`config.mk`:
```
export PLATFORM = asap7
export DESIGN_NAME = shot_sequencer_flat
export DESIGN_NICKNAME = d
export VERILOG_FILES = /design/src/rtl/shot_sequencer_if.sv /design/src/rtl/shot_sequencer.sv /design/src/flat_wrapper.sv
export SDC_FILE = /design/constraint.sdc
export NUM_CORES = 1
export LEC_CHECK = 0
export CORE_MARGIN = 1
export CORE_UTILIZATION = 55
export CORNER = TC
export CTS_BUF_LIST = BUFx8_ASAP7_75t_R
export CTS_CLUSTER_SIZE = 16
export DETAILED_ROUTE_END_ITERATION = 6
export DONT_BUFFER_PORTS = 1
export PLACE_DENSITY_LB_ADDON = 0.15
export SYNTH_ARGS = -nofsm -noshare
export SYNTH_HDL_FRONTEND = slang
export SYNTH_SLANG_ARGS = --single-unit
```
`constraint.sdc`:
```
# times in ps, capacitances in fF
create_clock -name clk -period 896 [get_ports clk]
set_clock_uncertainty 5 [all_clocks]
set_input_delay 89.6 -clock clk [delete_from_list [all_inputs] [get_ports clk]]
set_output_delay 89.6 -clock clk [all_outputs]
set_load 5 [all_outputs]
```
`src/rtl/shot_sequencer_if.sv`:
```
// Turn-control bundle between the player/datapath side and the shot sequencer.
interface shot_sequencer_if #(
   parameter int NUM_BALLS = 4
);
   logic                 startOfFrame;
   logic                 shootHeld;
   logic signed [7:0]    aimDirX;
   logic signed [7:0]    aimDirY;
   logic [NUM_BALLS-1:0] ballStopped;
   logic                 cueVelocityWriteEnable;
   logic signed [10:0]   cueVelocityX;
   logic signed [10:0]   cueVelocityY;
   logic                 haltRequest;
   logic                 aimReady;
   logic [7:0]           powerLevel;
   logic                 turnDone;
   logic [7:0]           turnCount;
   logic                 timeoutFlag;

   // Player input / ball datapath side
   modport master (
      output startOfFrame, shootHeld, aimDirX, aimDirY, ballStopped,
      input  cueVelocityWriteEnable, cueVelocityX, cueVelocityY, haltRequest,
             aimReady, powerLevel, turnDone, turnCount, timeoutFlag
   );

   // Sequencer side
   modport slave (
      input  startOfFrame, shootHeld, aimDirX, aimDirY, ballStopped,
      output cueVelocityWriteEnable, cueVelocityX, cueVelocityY, haltRequest,
             aimReady, powerLevel, turnDone, turnCount, timeoutFlag
   );
endinterface

```
`src/rtl/shot_sequencer.sv`:
```
// Turn-level controller: settle, aim, charge, strike, supervise roll, halt on timeout.
module shot_sequencer #(
   parameter int NUM_BALLS             = 4,
   parameter int POWER_MAX             = 200,
   parameter int POWER_STEP            = 4,
   parameter int SETTLE_FRAMES         = 8,
   parameter int MOTION_WAIT_FRAMES    = 4,
   parameter int MOTION_TIMEOUT_FRAMES = 1800
) (
   input logic             clk,
   input logic             resetN,
   shot_sequencer_if.slave bus
);
   localparam int SW = $clog2(SETTLE_FRAMES + 1);
   localparam int WW = $clog2(MOTION_WAIT_FRAMES + 1);
   localparam int MW = $clog2(MOTION_TIMEOUT_FRAMES + 1);
   localparam logic [NUM_BALLS-1:0] ALL_STOPPED = '1;

   typedef enum logic [2:0] {
      SETTLE, AIM, CHARGE, STRIKE, WAIT_MOTION, MOVING, HALT
   } state_t;

   state_t             state, state_nx;
   logic [SW-1:0]      settle_cnt, settle_nx;
   logic [WW-1:0]      wait_cnt, wait_nx;
   logic [MW-1:0]      move_cnt, move_nx;
   logic               saw_release, saw_release_nx;
   logic [7:0]         power, power_nx;
   logic signed [10:0] vel_x, vel_x_nx;
   logic signed [10:0] vel_y, vel_y_nx;
   logic               turn_done, turn_done_nx;
   logic [7:0]         turn_count, turn_count_nx;
   logic               timeout_flag, timeout_nx;
   logic               turn_end;

   logic       frame;
   logic       all_stopped;
   logic [8:0] power_sum;

   assign frame       = bus.startOfFrame;
   assign all_stopped = (bus.ballStopped == ALL_STOPPED);
   assign power_sum   = {1'b0, power} + 9'(POWER_STEP);

   // Clamp aim to +/-64, scale by power, floor-divide by 64.
   function automatic logic signed [10:0] strike_vel(input logic signed [7:0] aim,
                                                     input logic [7:0]        pwr);
      logic signed [7:0]  clamped;
      logic signed [16:0] prod;
      if (aim > 8'sd64)       clamped = 8'sd64;
      else if (aim < -8'sd64) clamped = -8'sd64;
      else                    clamped = aim;
      prod = $signed({{9{clamped[7]}}, clamped}) * $signed({9'b0, pwr});
      return 11'(prod >>> 6);
   endfunction

   // State and datapath registers
   always_ff @(posedge clk or negedge resetN) begin
      if (!resetN) begin
         state        <= SETTLE;
         settle_cnt   <= '0;
         wait_cnt     <= '0;
         move_cnt     <= '0;
         saw_release  <= 1'b0;
         power        <= '0;
         vel_x        <= '0;
         vel_y        <= '0;
         turn_done    <= 1'b0;
         turn_count   <= '0;
         timeout_flag <= 1'b0;
      end else begin
         state        <= state_nx;
         settle_cnt   <= settle_nx;
         wait_cnt     <= wait_nx;
         move_cnt     <= move_nx;
         saw_release  <= saw_release_nx;
         power        <= power_nx;
         vel_x        <= vel_x_nx;
         vel_y        <= vel_y_nx;
         turn_done    <= turn_done_nx;
         turn_count   <= turn_count_nx;
         timeout_flag <= timeout_nx;
      end
   end

   // Next-state and next-register values; frame-gated except STRIKE and HALT
   always_comb begin
      state_nx       = state;
      settle_nx      = settle_cnt;
      wait_nx        = wait_cnt;
      move_nx        = move_cnt;
      saw_release_nx = saw_release;
      power_nx       = power;
      vel_x_nx       = vel_x;
      vel_y_nx       = vel_y;
      turn_done_nx   = 1'b0;
      turn_count_nx  = turn_count;
      timeout_nx     = timeout_flag;
      turn_end       = 1'b0;

      case (state)
         SETTLE: if (frame) begin
            if (!all_stopped) begin
               settle_nx = '0;
            end else if (settle_cnt == SW'(SETTLE_FRAMES - 1)) begin
               settle_nx      = '0;
               saw_release_nx = 1'b0;
               state_nx       = AIM;
            end else begin
               settle_nx = settle_cnt + SW'(1);
            end
         end
         AIM: if (frame) begin
            if (!all_stopped) begin
               settle_nx = '0;
               state_nx  = SETTLE;
            end else if (bus.shootHeld && saw_release) begin
               power_nx = '0;
               state_nx = CHARGE;
            end else if (!bus.shootHeld) begin
               saw_release_nx = 1'b1;
            end
         end
         CHARGE: if (frame) begin
            if (bus.shootHeld) begin
               power_nx = (power_sum > 9'(POWER_MAX)) ? 8'(POWER_MAX) : power_sum[7:0];
            end else if (power != '0) begin
               vel_x_nx = strike_vel(bus.aimDirX, power);
               vel_y_nx = strike_vel(bus.aimDirY, power);
               state_nx = STRIKE;
            end else begin
               saw_release_nx = 1'b0;
               state_nx       = AIM;
            end
         end
         STRIKE: begin
            timeout_nx = 1'b0;
            wait_nx    = '0;
            state_nx   = WAIT_MOTION;
         end
         WAIT_MOTION: if (frame) begin
            if (!bus.ballStopped[0]) begin
               move_nx  = '0;
               state_nx = MOVING;
            end else if (wait_cnt == WW'(MOTION_WAIT_FRAMES - 1)) begin
               turn_end = 1'b1;
            end else begin
               wait_nx = wait_cnt + WW'(1);
            end
         end
         MOVING: if (frame) begin
            if (all_stopped) begin
               turn_end = 1'b1;
            end else if (move_cnt == MW'(MOTION_TIMEOUT_FRAMES - 1)) begin
               state_nx = HALT;
            end else begin
               move_nx = move_cnt + MW'(1);
            end
         end
         HALT: begin
            timeout_nx = 1'b1;
            turn_end   = 1'b1;
         end
         default: state_nx = SETTLE;
      endcase

      // Turn end is folded into the transition into SETTLE; turnDone is registered
      // so it lands one cycle after the deciding frame or the HALT cycle.
      if (turn_end) begin
         state_nx      = SETTLE;
         settle_nx     = '0;
         power_nx      = '0;
         turn_done_nx  = 1'b1;
         turn_count_nx = turn_count + 8'd1;
      end
   end

   assign bus.cueVelocityWriteEnable = (state == STRIKE);
   assign bus.haltRequest            = (state == HALT);
   assign bus.aimReady               = (state == AIM) || (state == CHARGE);
   assign bus.cueVelocityX           = vel_x;
   assign bus.cueVelocityY           = vel_y;
   assign bus.powerLevel             = power;
   assign bus.turnDone               = turn_done;
   assign bus.turnCount              = turn_count;
   assign bus.timeoutFlag            = timeout_flag;
endmodule

```
`src/flat_wrapper.sv`:
```
// flat-port wrapper written by rule: the top's interface ports become plain ports
module shot_sequencer_flat 
#(
   parameter int NUM_BALLS             = 4,
   parameter int POWER_MAX             = 200,
   parameter int POWER_STEP            = 4,
   parameter int SETTLE_FRAMES         = 8,
   parameter int MOTION_WAIT_FRAMES    = 4,
   parameter int MOTION_TIMEOUT_FRAMES = 1800
)
  (clk, resetN, bus_startOfFrame, bus_shootHeld, bus_aimDirX, bus_aimDirY, bus_ballStopped, bus_cueVelocityWriteEnable, bus_cueVelocityX, bus_cueVelocityY, bus_haltRequest, bus_aimReady, bus_powerLevel, bus_turnDone, bus_turnCount, bus_timeoutFlag);
  shot_sequencer_if #(.NUM_BALLS(NUM_BALLS)) bus_i ();
  input logic clk;
  input logic resetN;
  input wire logic [$bits(bus_i.startOfFrame)-1:0] bus_startOfFrame;
  input wire logic [$bits(bus_i.shootHeld)-1:0] bus_shootHeld;
  input wire logic [$bits(bus_i.aimDirX)-1:0] bus_aimDirX;
  input wire logic [$bits(bus_i.aimDirY)-1:0] bus_aimDirY;
  input wire logic [$bits(bus_i.ballStopped)-1:0] bus_ballStopped;
  output wire logic [$bits(bus_i.cueVelocityWriteEnable)-1:0] bus_cueVelocityWriteEnable;
  output wire logic [$bits(bus_i.cueVelocityX)-1:0] bus_cueVelocityX;
  output wire logic [$bits(bus_i.cueVelocityY)-1:0] bus_cueVelocityY;
  output wire logic [$bits(bus_i.haltRequest)-1:0] bus_haltRequest;
  output wire logic [$bits(bus_i.aimReady)-1:0] bus_aimReady;
  output wire logic [$bits(bus_i.powerLevel)-1:0] bus_powerLevel;
  output wire logic [$bits(bus_i.turnDone)-1:0] bus_turnDone;
  output wire logic [$bits(bus_i.turnCount)-1:0] bus_turnCount;
  output wire logic [$bits(bus_i.timeoutFlag)-1:0] bus_timeoutFlag;
  assign bus_i.startOfFrame = bus_startOfFrame;
  assign bus_i.shootHeld = bus_shootHeld;
  assign bus_i.aimDirX = bus_aimDirX;
  assign bus_i.aimDirY = bus_aimDirY;
  assign bus_i.ballStopped = bus_ballStopped;
  assign bus_cueVelocityWriteEnable = bus_i.cueVelocityWriteEnable;
  assign bus_cueVelocityX = bus_i.cueVelocityX;
  assign bus_cueVelocityY = bus_i.cueVelocityY;
  assign bus_haltRequest = bus_i.haltRequest;
  assign bus_aimReady = bus_i.aimReady;
  assign bus_powerLevel = bus_i.powerLevel;
  assign bus_turnDone = bus_i.turnDone;
  assign bus_turnCount = bus_i.turnCount;
  assign bus_timeoutFlag = bus_i.timeoutFlag;
  shot_sequencer #(.NUM_BALLS(NUM_BALLS), .POWER_MAX(POWER_MAX), .POWER_STEP(POWER_STEP), .SETTLE_FRAMES(SETTLE_FRAMES), .MOTION_WAIT_FRAMES(MOTION_WAIT_FRAMES), .MOTION_TIMEOUT_FRAMES(MOTION_TIMEOUT_FRAMES)) u_core (.clk(clk), .resetN(resetN), .bus(bus_i));
endmodule
```
`asap7_excerpts/config.mk`:
```
# Some lines of asap7/config.mk
# A value set with ?= is a default, which the design's own settings replace.
export DONT_USE_CELLS          = *x1p*_ASAP7* *xp*_ASAP7*
export DONT_USE_CELLS          += SDF* ICG*
export PLACE_DENSITY ?= 0.60
export MIN_ROUTING_LAYER       ?= M2
export MIN_CLK_ROUTING_LAYER   ?= M4
export MAX_ROUTING_LAYER       ?= M7
```
`asap7_excerpts/tech.lef`:
```
# Some lines of asap7/lef/asap7_tech_1x_201209.lef
LAYER M1
  TYPE ROUTING ;
  DIRECTION VERTICAL ;
  PITCH 0.036 ;
  WIDTH 0.018 ;
END M1
LAYER M2
  TYPE ROUTING ;
  DIRECTION HORIZONTAL ;
  WIDTH 0.018 ;
  PITCH 0.045 0.036 ;
END M2
LAYER M3
  TYPE ROUTING ;
  DIRECTION VERTICAL ;
  PITCH 0.036 ;
  WIDTH 0.018 ;
END M3
LAYER M4
  TYPE ROUTING ;
  DIRECTION HORIZONTAL ;
  PITCH 0.048 ;
  WIDTH 0.024 ;
END M4
LAYER M5
  TYPE ROUTING ;
  DIRECTION VERTICAL ;
  PITCH 0.048 ;
  WIDTH 0.024 ;
END M5
LAYER M6
  TYPE ROUTING ;
  DIRECTION HORIZONTAL ;
  PITCH 0.064 ;
  WIDTH 0.032 ;
END M6
LAYER M7
  TYPE ROUTING ;
  DIRECTION VERTICAL ;
  PITCH 0.064 ;
  WIDTH 0.032 ;
  TYPE ROUTING ;
  DIRECTION VERTICAL ;
END M7
# Some lines of asap7/lef/asap7sc7p5t_28_R_1x_220121a.lef
SITE asap7sc7p5t
  CLASS CORE ;
  SIZE 0.054 BY 0.270 ;
END asap7sc7p5t
```
`asap7_excerpts/setRC.tcl`:
```
# Some lines of asap7/setRC.tcl
# Resistance in kohm and capacitance in fF, per um of wire. Final timing uses extracted values instead.
set_layer_rc -layer M2 -resistance 4.62311E-02 -capacitance 1.84542E-01
set_layer_rc -layer M3 -resistance 3.63251E-02 -capacitance 1.53955E-01
set_layer_rc -layer M4 -resistance 2.03083E-02 -capacitance 1.89434E-01
set_layer_rc -layer M5 -resistance 1.93005E-02 -capacitance 1.71593E-01
set_layer_rc -layer M6 -resistance 1.18619E-02 -capacitance 1.76146E-01
set_layer_rc -layer M7 -resistance 1.25311E-02 -capacitance 1.47030E-01
set_wire_rc -signal -resistance 3.23151E-02 -capacitance 1.73323E-01
set_wire_rc -clock -resistance 5.13971E-02 -capacitance 1.44549E-01
```
`asap7_excerpts/cells.lib`:
```
/* An excerpt, not the whole library; the values are those that the flow read. It holds, for a
   selection of cell families, the type with the most instances after synthesis (run 1). It also
   covers part of the worst setup path after layout (run 1). Some of that path's arcs have their
   delay table, with only the index points near the path's slews and loads. Of an arc's conditions,
   only those that set its delay on the path are kept. Further tables are examples, with their first
   few index points only. All files have the units and conditions of the first. Other cells,
   attributes and tables are omitted. */
/* asap7/lib/NLDM/asap7sc7p5t_AO_RVT_TT_nldm_211120.lib.gz */
library (asap7sc7p5t_AO_RVT_TT_nldm_211120) {
  delay_model : table_lookup;
  capacitive_load_unit (1,ff);
  leakage_power_unit : "1pW";
  time_unit : "1ps";
  voltage_unit : "1V";
  input_threshold_pct_fall : 50;
  input_threshold_pct_rise : 50;
  nom_temperature : 25;
  nom_voltage : 0.7;
  output_threshold_pct_fall : 50;
  output_threshold_pct_rise : 50;
  slew_lower_threshold_pct_fall : 10;
  slew_lower_threshold_pct_rise : 10;
  slew_upper_threshold_pct_fall : 90;
  slew_upper_threshold_pct_rise : 90;
  operating_conditions (PVT_0P7V_25C) {
    process : 1;
    temperature : 25;
    voltage : 0.7;
  }
  lu_table_template (delay_template_7x7_x1) {
    variable_1 : input_net_transition;
    variable_2 : total_output_net_capacitance;
  }
  power_lut_template (power_template_7x7_x1) {
    variable_1 : input_transition_time;
    variable_2 : total_output_net_capacitance;
  }
  cell (AO21x1_ASAP7_75t_R) {
    area : 0.08748;
    leakage_power () {
      value : 121.333;
    }
    pin (Y) {
      direction : output;
      function : "(A1 * A2) + (B)";
      max_capacitance : 46.08;
      timing () {
        related_pin : "A1";
        timing_sense : positive_unate;
        timing_type : combinational;
        cell_fall (delay_template_7x7_x1) {
          index_1 ("5, 10, 20");
          index_2 ("1.44, 2.88, 5.76");
          values ( \
            "22.7409, 27.9998, 37.6705", \
            "24.2102, 29.479, 39.152", \
            "27.4572, 32.7291, 42.4191" \
          );
        }
      }
      internal_power () {
        related_pin : "B";
        when : "(!A1 * !A2)";
        rise_power (power_template_7x7_x1) {
          index_1 ("5, 10");
          index_2 ("0.72, 1.44");
          values ( \
            "0.101072, 0.105126", \
            "0.096912, 0.100737" \
          );
        }
      }
    }
    pin (A1) {
      direction : input;
      capacitance : 0.556025;
    }
    pin (A2) {
      direction : input;
      capacitance : 0.57002;
    }
    pin (B) {
      direction : input;
      capacitance : 0.570737;
    }
  }
}
/* asap7/lib/NLDM/asap7sc7p5t_INVBUF_RVT_TT_nldm_220122.lib.gz */
library (asap7sc7p5t_INVBUF_RVT_TT_nldm_211120) {
  lu_table_template (delay_template_7x7_x1) {
    variable_1 : input_net_transition;
    variable_2 : total_output_net_capacitance;
  }
  cell (INVx1_ASAP7_75t_R) {
    area : 0.04374;
    leakage_power () {
      value : 51.1588;
    }
    pin (Y) {
      direction : output;
      function : "!A";
      max_capacitance : 46.08;
      timing () {
        related_pin : "A";
        timing_sense : negative_unate;
        timing_type : combinational;
        cell_rise (delay_template_7x7_x1) {
          index_1 ("5, 10, 20, 40, 80, 160");
          index_2 ("0.72, 1.44, 2.88, 5.76");
          values ( \
            "6.90715, 9.84125, 15.5755, 26.9756", \
            "8.69936, 11.6159, 17.3129, 28.738", \
            "11.5932, 15.2686, 21.1646, 32.4575", \
            "15.6899, 20.6986, 28.2361, 39.9619", \
            "21.0838, 28.1233, 38.7407, 54.3196", \
            "28.5652, 38.3047, 53.061, 74.7708" \
          );
        }
      }
    }
    pin (A) {
      direction : input;
      capacitance : 0.619928;
    }
  }
}
/* asap7/lib/NLDM/asap7sc7p5t_OA_RVT_TT_nldm_211120.lib.gz */
library (asap7sc7p5t_OA_RVT_TT_nldm_211120) {
  lu_table_template (delay_template_7x7_x1) {
    variable_1 : input_net_transition;
    variable_2 : total_output_net_capacitance;
  }
  cell (OA211x2_ASAP7_75t_R) {
    area : 0.11664;
    pin (Y) {
      direction : output;
      function : "(A1 * B * C) + (A2 * B * C)";
      max_capacitance : 92.16;
      timing () {
        related_pin : "C";
        timing_sense : positive_unate;
        timing_type : combinational;
        when : "(A1 * A2 * B)";
        cell_fall (delay_template_7x7_x1) {
          index_1 ("5, 10, 20");
          index_2 ("1.44, 2.88");
          values ( \
            "37.0058, 41.0607", \
            "38.6479, 42.7264", \
            "42.104, 46.1781" \
          );
        }
      }
    }
    pin (A1) {
      direction : input;
      capacitance : 0.488092;
    }
    pin (A2) {
      direction : input;
      capacitance : 0.516908;
    }
    pin (B) {
      direction : input;
      capacitance : 0.393812;
    }
    pin (C) {
      direction : input;
      capacitance : 0.404454;
    }
  }
}
/* asap7/lib/NLDM/asap7sc7p5t_SEQ_RVT_TT_nldm_220123.lib */
library (asap7sc7p5t_SEQ_RVT_TT_nldm_220123) {
  lu_table_template (delay_template_7x7) {
    variable_1 : input_net_transition;
    variable_2 : total_output_net_capacitance;
  }
  power_lut_template (passive_power_template_7x1) {
    variable_1 : input_transition_time;
  }
  cell (DFFASRHQNx1_ASAP7_75t_R) {
    area : 0.37908;
    leakage_power () {
      value : 288.555;
    }
    pin (QN) {
      direction : output;
      function : "IQN";
      max_capacitance : 46.08;
      timing () {
        related_pin : "CLK";
        timing_sense : non_unate;
        timing_type : rising_edge;
        cell_rise (delay_template_7x7) {
          index_1 ("10, 20");
          index_2 ("11.52, 23.04");
          values ( \
            "105.117, 151.12", \
            "108.496, 154.343" \
          );
        }
      }
    }
    pin (CLK) {
      direction : input;
      capacitance : 0.462899;
      internal_power () {
        when : "(!D * !RESETN * !SETN * !QN)";
        rise_power (passive_power_template_7x1) {
          index_1 ("5, 10");
          values ( \
            "0.267014, 0.264108" \
          );
        }
      }
    }
    pin (D) {
      direction : input;
      capacitance : 0.561679;
    }
    pin (RESETN) {
      direction : input;
      capacitance : 0.73979;
    }
    pin (SETN) {
      direction : input;
      capacitance : 1.07945;
    }
    ff (IQN,IQNN) {
      clear : "!SETN";
      clocked_on : "CLK";
      next_state : "!D";
      preset : "!RESETN";
    }
  }
}
/* asap7/lib/NLDM/asap7sc7p5t_SIMPLE_RVT_TT_nldm_211120.lib.gz */
library (asap7sc7p5t_SIMPLE_RVT_TT_nldm_211120) {
  lu_table_template (delay_template_7x7_x1) {
    variable_1 : input_net_transition;
    variable_2 : total_output_net_capacitance;
  }
  cell (FAx1_ASAP7_75t_R) {
    area : 0.20412;
    pin (CON) {
      direction : output;
      function : "(!A * !B) + (!A * !CI) + (!B * !CI)";
      max_capacitance : 46.08;
    }
    pin (SN) {
      direction : output;
      function : "(A * B * !CI) + (A * !B * CI) + (!A * B * CI) + (!A * !B * !CI)";
      max_capacitance : 46.08;
      timing () {
        related_pin : "B";
        timing_sense : non_unate;
        timing_type : combinational;
        cell_fall (delay_template_7x7_x1) {
          index_1 ("20, 40, 80");
          index_2 ("2.88, 5.76");
          values ( \
            "82.0591, 135.794", \
            "88.0844, 141.621", \
            "101.631, 154.981" \
          );
        }
      }
    }
    pin (A) {
      direction : input;
      capacitance : 1.82696;
    }
    pin (B) {
      direction : input;
      capacitance : 1.99671;
    }
    pin (CI) {
      direction : input;
      capacitance : 1.49446;
    }
  }
  cell (NAND2x1_ASAP7_75t_R) {
    area : 0.08748;
    pin (Y) {
      direction : output;
      function : "(!A) + (!B)";
      max_capacitance : 46.08;
      timing () {
        related_pin : "A";
        timing_sense : negative_unate;
        timing_type : combinational;
        cell_rise (delay_template_7x7_x1) {
          index_1 ("10, 20, 40, 80");
          index_2 ("1.44, 2.88, 5.76, 11.52");
          values ( \
            "15.154, 20.9162, 32.3863, 55.2153", \
            "18.7545, 24.5881, 36.0576, 58.8838", \
            "25.3203, 32.1452, 43.7216, 66.2966", \
            "34.8475, 43.9521, 58.3469, 81.6269" \
          );
        }
      }
    }
    pin (A) {
      direction : input;
      capacitance : 0.990183;
    }
    pin (B) {
      direction : input;
      capacitance : 0.990331;
    }
  }
  cell (OR4x1_ASAP7_75t_R) {
    area : 0.10206;
    pin (Y) {
      direction : output;
      function : "(A) + (B) + (C) + (D)";
      max_capacitance : 46.08;
      timing () {
        related_pin : "D";
        timing_sense : positive_unate;
        timing_type : combinational;
        cell_fall (delay_template_7x7_x1) {
          index_1 ("10, 20, 40");
          index_2 ("0.72, 1.44");
          values ( \
            "37.6846, 41.7428", \
            "39.549, 43.6281", \
            "42.9612, 47.0284" \
          );
        }
      }
    }
    pin (A) {
      direction : input;
      capacitance : 0.596175;
    }
    pin (B) {
      direction : input;
      capacitance : 0.551855;
    }
    pin (C) {
      direction : input;
      capacitance : 0.547777;
    }
    pin (D) {
      direction : input;
      capacitance : 0.567232;
    }
  }
}
```
# Word-level counts from Yosys, hierarchy flattened
# Index checks and enable logic that the tools add are counted.
totals:
  register_bits: 62
  elab_cells: 157
  out_inout_bits: 43
  in_bits: 24
classes:
  eq_ne: 44
  multipliers: 2
  reduce_logical: 17
  mux: 72
  n_bitwise: 1
  add_sub_neg: 5
  magnitude_cmp: 5
ops:
  columns: ["op", "n"]
  rows:
  - ["two-way mux 8 bit", 19]
  - ["two-way mux 11 bit", 5]
  - ["two-way mux 3 bit", 17]
  - ["multiplier 8 x 9 -> 17 bit", 2]
  - ["!= test 3 x 2 -> 1 bit (second input constant)", 10]
  - ["!= test 2 bit (second input constant)", 14]
  - ["two-way mux 4 bit", 6]
  - ["one-hot mux 11 bit (2 select lines)", 1]
  - ["one-hot mux 3 bit (7 select lines)", 1]
  - ["greater-than comparator 8 bit (second input constant)", 2]
  - ["less-than comparator 8 x 7 -> 1 bit (second input constant)", 2]
  - ["two-way mux 1 bit", 16]
  - ["one-hot mux 8 bit (2 select lines)", 1]
  - ["!= test 3 x 1 -> 1 bit (second input constant)", 5]
  - ["AND reduction 13 bit", 1]
  - ["AND reduction 4 bit", 3]
  - ["AND reduction 6 bit", 2]
  - ["adder 11 x 1 -> 11 bit (second input constant)", 1]
  - ["equality test 11 bit (second input constant)", 1]
  - ["AND reduction 11 bit", 1]
  - ["adder 8 x 3 -> 9 bit (second input constant)", 1]
  - ["equality test 3 x 2 -> 1 bit (second input constant)", 3]
  - ["equality test 3 bit (second input constant)", 3]
  - ["greater-than comparator 9 x 8 -> 1 bit (second input constant)", 1]
  - ["20 further kinds", 28]

# Depth between registers and ports, before layout
# Gate-level depths: netlist (run 1).
logic_depth:
  word_depth: 8
  depth_mapped: 22
  mapped_depth_nobuf: 19

# Least setup slack after synthesis (run 1)
# OpenSTA, ideal clock, no wires.
synth_path:
  kind: "input to register"
  from: "in bus_aimDirX[6]"
  to: "reg u_core.vel_x[7] (netlist: u_core.bus.cueVelocityX[7])"
  path_buffers: 3
  setup_slack_ps: 107.0
  arrival_time_ps: 765.1
  path_stages: 22
  setup_ps: 18.9
  required_ps: 872.1
  path_cell_list: "BUFx3 INVx1 AND2x2 NOR2x1 BUFx2 BUFx2 AND3x1 FAx1 INVx1 FAx1 INVx1 FAx1 INVx1 FAx1 OR2x2 MAJx2 AND2x2 OR4x1 OA21x2 MAJx2 XNOR2x1 OA21x2"
synth_between:
  elab_chain_cells: 8
  word_cells_on_any_way: 9
  classes_between: "1 x mul; 2 x order compare; 6 x mux"
synth_rtl:
  columns: ["item", "line", "source"]
  rows:
  - ["start, declared", "flat_wrapper.sv:17", "input wire logic [$bits(bus_i.aimDirX)-1:0] bus_aimDirX;"]
  - ["less-than comparator 8 x 7 -> 1 bit", "shot_sequencer.sv:50", "else if (aim < -8'sd64) clamped = -8'sd64;"]
  - ["two-way mux 8 bit", "shot_sequencer.sv:50", null]
  - ["two-way mux 8 bit (*)", "shot_sequencer.sv:49", "if (aim > 8'sd64) clamped = 8'sd64;"]
  - ["two-way mux 8 bit (*)", "shot_sequencer.sv:126", "end else if (power != '0) begin"]
  - ["two-way mux 8 bit (*)", "shot_sequencer.sv:124", "if (bus.shootHeld) begin"]
  - ["two-way mux 8 bit (*)", "shot_sequencer.sv:123", "CHARGE: if (frame) begin"]
  - ["two-way mux 8 bit (*)", "shot_sequencer.sv:100", "case (state)"]
  - ["multiplier 8 x 9 -> 17 bit (*)", "shot_sequencer.sv:52", "prod = $signed({{9{clamped[7]}}, clamped}) * $signed({9'b0, pwr});"]
  - ["end signal, assigned", "shot_sequencer.sv:77", "vel_x <= vel_x_nx;"]
  - ["end, declared", "shot_sequencer.sv:29", "logic signed [10:0] vel_x, vel_x_nx;"]
# Every way passes the cells marked *; elsewhere a longest branch is shown, timed or not. The select of a mux whose other input is x is not followed.
# A chain may end at the register's enable or synchronous reset.

# Worst setup path after layout (run 1)
layout_path:
  from: "reg u_core.power[2] (netlist: u_core.bus.powerLevel[2])"
  to: "reg u_core.vel_y[7] (netlist: u_core.bus.cueVelocityY[7])"
layout_between:
  elab_chain_cells: 2
  word_cells_on_any_way: 3
  classes_between: "1 x mul; 2 x reduce/logical"
layout_rtl:
  columns: ["item", "line", "source"]
  rows:
  - ["start, declared", "shot_sequencer.sv:28", "logic [7:0] power, power_nx;"]
  - ["start signal, assigned", "shot_sequencer.sv:76", "power <= power_nx;"]
  - ["branches (longest 2 deep; another with multiplier 8 x 9 -> 17 bit)", null, null]
  - ["end signal, assigned", "shot_sequencer.sv:78", "vel_y <= vel_y_nx;"]
  - ["end, declared", "shot_sequencer.sv:30", "logic signed [10:0] vel_y, vel_y_nx;"]
# Parallel ways; which one is timed is not known.

# Cells and area after synthesis (run 1), for the excerpt's cell types
synth_cells_by_type:
  columns: ["cell", "n", "total_area_um2"]
  rows:
  - ["INVx1", 126, 5.511]
  - ["AO21x1", 65, 5.686]
  - ["DFFASRHQNx1", 56, 21.228]
  - ["FAx1", 46, 9.390]
  - ["NAND2x1", 37, 3.237]
  - ["OA211x2", 20, 2.333]
  - ["OR4x1", 8, 0.816]
  - ["types not in the excerpt (37)", 483, 52.065]
  - ["total", 841, 100.267]

# Worst setup path after layout (run 1), arc by arc
# With extracted wires. A load is pins plus wire; the timer also models wire resistance, so a delay can differ from the table's value at that load.
layout_path_start:
  kind: "register to register"
  launch_clock_arrival_ps: 48.9
layout_path_arcs:
  columns: ["cell", "arc", "edges", "input_wire_delay_ps", "input_transition_ps", "load_fF", "arc_delay_ps", "out_arrival_ps"]
  rows:
  - ["DFFASRHQNx1", "CLK->QN", "rise->rise", 0.0, 18.9, 11.53, 106.3, 155.2]
  - ["INVx1", "A->Y", "rise->fall", 4.2, 117.4, 1.83, 30.2, 189.6]
  - ["NAND2x1", "A->Y", "fall->rise", 0.1, 36.6, 4.98, 39.1, 228.9]
  - ["AOI21x1", "A1->Y", "rise->fall", 0.3, 54.3, 0.55, 16.5, 245.7]
  - ["AO221x1", "C->Y", "fall->fall", 0.0, 18.0, 0.94, 33.6, 279.3]
  - ["INVx1", "A->Y", "fall->rise", 0.1, 13.6, 1.57, 13.4, 292.8]
  - ["FAx1", "CI->SN", "rise->rise", 0.1, 17.5, 0.78, 39.0, 331.9]
  - ["INVx1", "A->Y", "rise->fall", 0.1, 37.3, 2.08, 20.0, 352.0]
  - ["FAx1", "B->CON", "fall->rise", 0.1, 23.2, 8.33, 85.7, 437.8]
  - ["FAx1", "CON->SN", "rise->fall", 0.0, 165.6, 0.65, 30.2, 468.0]
  - ["INVx1", "A->Y", "fall->rise", 0.0, 41.4, 2.12, 24.5, 492.5]
  - ["FAx1", "B->SN", "rise->fall", 0.2, 29.2, 4.16, 107.5, 600.2]
  - ["OA221x2", "A1->Y", "fall->fall", 0.5, 124.1, 0.82, 60.4, 661.2]
  - ["AO221x1", "C->Y", "fall->fall", 0.1, 13.3, 1.84, 36.6, 697.9]
  - ["OR4x1", "D->Y", "fall->fall", 0.1, 21.9, 0.81, 40.4, 738.4]
  - ["OA211x2", "C->Y", "fall->fall", 0.1, 16.5, 0.59, 38.5, 776.9]
  - ["AO21x1", "A1->Y", "fall->fall", 0.0, 12.5, 1.56, 25.5, 802.4]
  - ["AND4x1", "D->Y", "fall->fall", 0.1, 16.4, 1.12, 21.6, 824.1]
  - ["AOI211x1", "C->Y", "fall->rise", 0.1, 13.3, 0.66, 14.0, 838.2]
layout_capture:
  arrival_time_ps: 838.3
  required_ps: 919.1
  setup_slack_ps: 80.8

==> impl_metrics.toml, run 1 <==
[status]
status = "finished clean"

[yosys]
synthFlopType = "DFFASRHQNx1"
netlist_instances = 841
synth.yosys.seq_area_share_pct = 21.2
synth_top_cell_area_share_pct = 21.2
synth_area_um2 = 100
netlist_top_cells_area = "DFFASRHQNx1, FAx1, XNOR2x2"
yosys_warnings = 1
synth_area_leader_cell = "DFFASRHQNx1"
synth-seq-cells = 56
postSynthAreaPerCell_um2 = 0.119
yosysMostFrequentCell = "INVx1"
yosys.cell_types.count = 44
synth_common_cells = "INVx1, AO21x1, DFFASRHQNx1, AND3x1, BUFx2"
async_flop_share_pct = 100

[timing]
period_share_pct = 91.0
worst_slew_pin_slew_ps = 191
setup-violations-final = 0
fmax_mhz = 1230
drv_slew = 0
rsz0062_at_grt = "false"
final-hold-violation-count = 0
relSlewSlack_pct = 40.3
fin_crit_ps = 815
fin_setup_tns_ps = 0

[place]
placed_cells = 960
dpl.hpwl_um = 1550
gp_congestion = 0.595
placed_area_um2 = 103
portBuffers = 0

[pwr]
seq_power_share_pct = 21.2
powerDensity_nw_per_um2 = 6340
sw_frac_of_total_pct = 47.4
clkPwrFrac_pct = 6.6
switchingPower_uw = 312
total_leakage_power_uw = 0.0777
combPwrFrac_pct = 72.2
ir_worst_vdd_mv = 1.52
power.internal_uw = 346

[route]
drtPass1Iterations = 4
routed_wl_um = 2020
viasPerCell = 7.81
wl_m4_um = 203
drt-initial-drc-count = 250
dr_wl_m3_um = 1020
route.vias.total = 7548
wire_per_inst_um = 2.09
ant_nets = 0
m2_length_um = 734
drc = 0

[cells_and_area]
area_growth_pct = 3.59
drive_gt1_share_pct = 26.6
final_nets = 939
stdcell_area_um2 = 104
final_cells = 967
diodes = 0

[setup_path]
cp_slowest_cell = "FAx1"
end_kind = "register"
path_buf_inv = 4
path_cells = "INVx1 -> NAND2x1 -> AOI21x1 -> AO221x1 -> INVx1 -> FAx1 -> INVx1 -> FAx1 -> INVx1 -> FAx1 -> OA221x2 -> AO221x1 -> OR4x1 -> OA211x2 -> AO21x1 -> AND4x1 -> AOI211x1"
crit_top_cell = "INVx1"
crit_path_start_kind = "register"
crit_type = "reg -> reg"
critPathMaxStageDelay_ps = 116
path_max_fanout = 13
critPathTopFamily = "adder cells"
cp.required_ps = 919
arrival_ps = 838

[cts]
clk_latency_ps = 50
clock_sinks = 56
cts_buffers = 5
cts-hold-fix-buffers = 0
clk_pin_slew_ps = 20
cts_buffer_depth = 2
cts_tree = "done"
cts_setup_buffers = 0
cts.repair.resized = 0
root_buffer = "BUFx8"
htreeDepth = 2

[grt]
track_usage_pct = 10.1
grt_pass1_wl_um = 3330
first_global_vias = 6863
grt_max_degree = 57
grt_overflow = 0

[floorplan]
coreArea_um2 = 178
die_h_um = 15.5
num_rows = 49
io_pins = 67
start_util_pct = 56.4
die_w_um = 15.5
die_area_um2 = 240

[worst_hold_path]
hold_class = "in -> async"

[run]
cap_violations = 0
## registers in the layout, indices dropped and copies added, names as in the netlist
register	cells
u_core.bus.cueVelocityY	9
u_core.move_cnt	11
u_core.bus.turnDone	1
u_core.state	3
u_core.settle_cnt	4
u_core.bus.timeoutFlag	1
u_core.bus.cueVelocityX	9
u_core.bus.powerLevel	6
u_core.saw_release	1
u_core.wait_cnt	3
u_core.bus.turnCount	8
## path summary, 6_finish.rpt
path / startpoint / endpoint / slack, ps / cells past startpoint
setup / recovery: u_core.bus.powerLevel[2]$_DFFE_PN0P_ / u_core.bus.cueVelocityY[7]$_DFFE_PN0P_ / 81 / 17
hold reg to reg: u_core.bus.cueVelocityX[9]$_DFFE_PN0P_ / u_core.bus.cueVelocityX[9]$_DFFE_PN0P_ / 53 / 1
max in group asynchronous: resetN / u_core.move_cnt[0]$_DFFE_PN0P_ / 860 / 0
setup reg to reg: u_core.bus.powerLevel[2]$_DFFE_PN0P_ / u_core.bus.cueVelocityY[7]$_DFFE_PN0P_ / 81 / 17
hold / removal: resetN / u_core.bus.turnCount[7]$_DFFE_PN0P_ / 8 / 0
min in group clk: bus_startOfFrame / u_core.state[2]$_DFFE_PN0P_ / 50 / 2
## metrics by stage
stage          setup WS [ps]  hold WS, ps  power (µW)  util [%]
3_3_place_gp            76.9         52.8         610      57.8
3_5_place_dp            65.2         53.9         616      57.8
5_1_grt                 45.1         5.81         685      58.4
2_1_floorplan            107         50.0         583         -
4_1_cts                 85.8         7.18         660      58.4
6_report                80.8         7.66         658      58.4
## layer usage
metal / share of wire, % / GRT usage [%] / vias up
M3: 50 / 20.7 / 471
M5: 3.0 / 2.28 / 0
M1: - / - / 2759
M2: 36 / 24.5 / 4266
M6: 0 / 0 / 0
M4: 10 / 1.70 / 52
M7: 0 / 0 / -
## power by group through the flow
stage / registers [µW] / logic [µW] / clock network (µW)
6_report: 140 / 475 / 43.4
5_1_grt: 142 / 496 / 46.4
4_1_cts: 139 / 476 / 44.5
3_5_place_dp: 141 / 475 / 0
3_3_place_gp: 140 / 470 / 0
2_1_floorplan: 131 / 452 / 0
## cells in the final DEF, fill, tap and decap left out, types with 24 or more instances in the layout
master,instances
OA21x2,49
OR3x1,32
OAI21x1,24
FAx1,46
DFFASRHQNx1,56
AO21x1,65
NAND2x1,37
INVx1,126
AND3x1,55
NOR2x1,27
AND2x2,34
AND4x1,26
TIEHIx1,58
XNOR2x2,43
## worst register-to-register path, delay by kind of cell (launching register included)
| family | cells | stage delay (ps) |
|---|---|---|
| adder cells (fa/ha/maj) | 3 | 263 |
| AO/OA/AOI/OAI | 7 | 226 |
| AND/OR/NAND/NOR | 3 | 101 |
| buffers and inverters | 4 | 93 |
| flip-flops | 1 | 106 |
## area by class of cell
cell class | count | area [µm²]
inverters | 130 | 5.79
well taps | 98 | 2.86
fillers | 994 | 74.0
clock buffers | 5 | 0.875
multi-input cells | 598 | 68.9
clock inverters | 2 | 0.146
tie cells | 64 | 2.80
repair buffers | 14 | 1.22
flip-flops and latches | 56 | 21.2
## cell families (layout without fill, tap and decap cells)
family	after synthesis	after routing	share of synthesized area (%)
AO/OA/AOI/OAI	222	222	24.6
XOR/XNOR	57	57	9.15
buffers and inverters	185	151	9.98
AND/OR/NAND/NOR	255	255	23.3
flip-flops	56	56	21.2
other	2	64	0.0872
adder cells (fa/ha/maj)	64	64	11.7
Power figures use the tool's default switching activity.
==> run 2: changes to the inputs <==
--- a/config.mk
+++ b/config.mk
@@ -13,6 +13,7 @@
 export DETAILED_ROUTE_END_ITERATION = 6
 export DONT_BUFFER_PORTS = 1
 export PLACE_DENSITY_LB_ADDON = 0.15
+export REMOVE_ABC_BUFFERS = 1
 export SYNTH_ARGS = -nofsm -noshare
 export SYNTH_HDL_FRONTEND = slang
 export SYNTH_SLANG_ARGS = --single-unit
==> run 2 against run 1 <==
  * Fmax up 1.3%
  * Setup slack better by 11 ps
  * Combinational power about the same
  * Cell count up 0.10%
  * Flip-flop and latch count unchanged
  * Non-clock buffer count unchanged
  * Via count up 0.40%
  * Critical path depth unchanged
  * Design area up 0.38%
  * Wire length down 0.15%
  * Highest routed layer unchanged
==> impl_metrics.toml, run 2 (synthesis results as in run 1) <==
[floorplan]
io_pins = 67
coreArea_um2 = 178
die_w_um = 15.5
die_h_um = 15.5
start_util_pct = 56.4
num_rows = 49
die_area_um2 = 240

[cells_and_area]
regArea_um2 = 21.2
multi_input_area_um2 = 68.9
diodes = 0
drive_gt1_share_pct = 26.7
final_nets = 939
fillerInstances = 989
final_cell_mix = "INVx1, AO21x1, TIEHIx1"
largest_register_ffs = 11
area_growth_pct = 3.98
mostFrequentLayoutCell = "INVx1"
regMostFlops = "u_core.move_cnt"

[pwr]
clkPwrFrac_pct = 7.4
sw_frac_of_total_pct = 47.6
powerDensity_nw_per_um2 = 6360
total_leakage_power_uw = 0.0779
power.internal_uw = 347
switchingPower_uw = 315
seq_power_share_pct = 21.0
combPwrFrac_pct = 71.6
ir_worst_vdd_mv = 1.85

[timing]
fin_setup_tns_ps = 0
holdWs_ps = 6.16
relSlewSlack_pct = 38.3
setup-violations-final = 0
fmax_mhz = 1240
drv_slew = 0
period_share_pct = 89.8
worst_slew_pin_slew_ps = 198
final-hold-violation-count = 0
rsz0062_at_grt = "false"
fin_crit_ps = 804

[cts]
cts-hold-fix-buffers = 0
cts_buffers = 5
cts_buffer_depth = 2
clock_sinks = 56
cts_setup_buffers = 0
clk_pin_slew_ps = 21
clk_latency_ps = 52
cts.repair.resized = 0
cts_tree = "done"
root_buffer = "BUFx8"
htreeDepth = 2

[route]
routed_wl_um = 2010
ant_nets = 0
viasPerCell = 7.83
route.vias.total = 7578
wire_per_inst_um = 2.08
drtPass1Iterations = 4
drt-initial-drc-count = 238
drc = 0

[run]
cap_violations = 0

[setup_path]
critPathMaxStageDelay_ps = 116
cp_slowest_cell = "FAx1"
cp.depth = 17
arrival_ps = 830
crit_type = "reg -> reg"
end_kind = "register"
reg2reg_depth = 17
cp.required_ps = 921
path_buf_inv = 4
path_cells = "BUFx3 -> NAND2x1 -> AOI21x1 -> AO221x1 -> INVx1 -> FAx1 -> INVx1 -> FAx1 -> INVx1 -> FAx1 -> OA221x2 -> AO221x1 -> OR4x1 -> OA211x2 -> AO21x1 -> AND4x1 -> AOI211x1"
crit_path_start_kind = "register"
critPathTopFamily = "adder cells"
path_max_fanout = 13

[place]
gp_congestion = 0.571
portBuffers = 0
dpl.hpwl_um = 1530

[grt]
grt_overflow = 0
grt_pass1_wl_um = 3270
track_usage_pct = 10.1
grt_max_degree = 57
first_global_vias = 6841

[status]
status = "finished clean"

[worst_hold_path]
hold_class = "in -> async"
[run 2: cell count changes in the layout (fill, tap and decap cells not counted)]
| cell | previous run | this run |
|---|---|---|
| INVx4 | 1 | 2 |
| CKINVDCx6p67 | 0 | 1 |
| INVx3 | 3 | 1 |
| INVx5 | 0 | 1 |
[run 2: cell type report]
cell class	count	area share, %
Multi-Input combinational cell	598	66.1
Sequential cell	56	20.4
Inverter	130	5.55
Tap cell	98	2.74
Tie cell	64	2.68
Timing Repair Buffer	14	1.17
Clock buffer	5	0.839
Clock inverter	3	0.517
[run 2: final timing paths]
path / start / to / slack, ps
min in group clk: bus_startOfFrame / u_core.state[2]$_DFFE_PN0P_ / 47
max reg2reg: u_core.bus.powerLevel[3]$_DFFE_PN0P_ / u_core.bus.cueVelocityY[7]$_DFFE_PN0P_ / 92
max: u_core.bus.powerLevel[3]$_DFFE_PN0P_ / u_core.bus.cueVelocityY[7]$_DFFE_PN0P_ / 92
min reg2reg: u_core.bus.cueVelocityX[9]$_DFFE_PN0P_ / u_core.bus.cueVelocityX[9]$_DFFE_PN0P_ / 54
min: resetN / u_core.bus.turnCount[6]$_DFFE_PN0P_ / 6
max in group asynchronous: resetN / u_core.bus.cueVelocityX[4]$_DFFE_PN0P_ / 856
[run 2: per-stage QoR]
stage / total power, µW / utilization [%] / instances / setup slack (ps) / area [µm²]
global placement: 609 / 57.8 / 960 / 86.5 / 103
finish: 663 / 58.6 / 968 / 91.7 / 104
detailed placement: 616 / 57.8 / 960 / 69.2 / 103
global route: 689 / 58.6 / 968 / 56.4 / 104
floorplan: 566 / - / 848 / 8.76 / 98.8
CTS: 665 / 58.6 / 968 / 91.4 / 104
[run 2: power by group through the flow]
stage | logic (µW) | clock network, µW | registers [µW]
floorplan | 422 | 0 | 145
CTS | 475 | 50.1 | 139
global placement | 469 | 0 | 141
finish | 474 | 49.1 | 139
detailed placement | 474 | 0 | 141
global route | 496 | 51.8 | 142
[run 2: per-layer routing]
layer	vias to the layer above	track usage [%]	routed length, µm	share of wire [%]
M5	0	1.70	38	1.9
M2	4215	23.6	702	35
M4	49	2.50	263	13
M7	-	0	0	0
M6	0	0	0	0
M1	2760	-	-	-
M3	554	21.0	1010	50
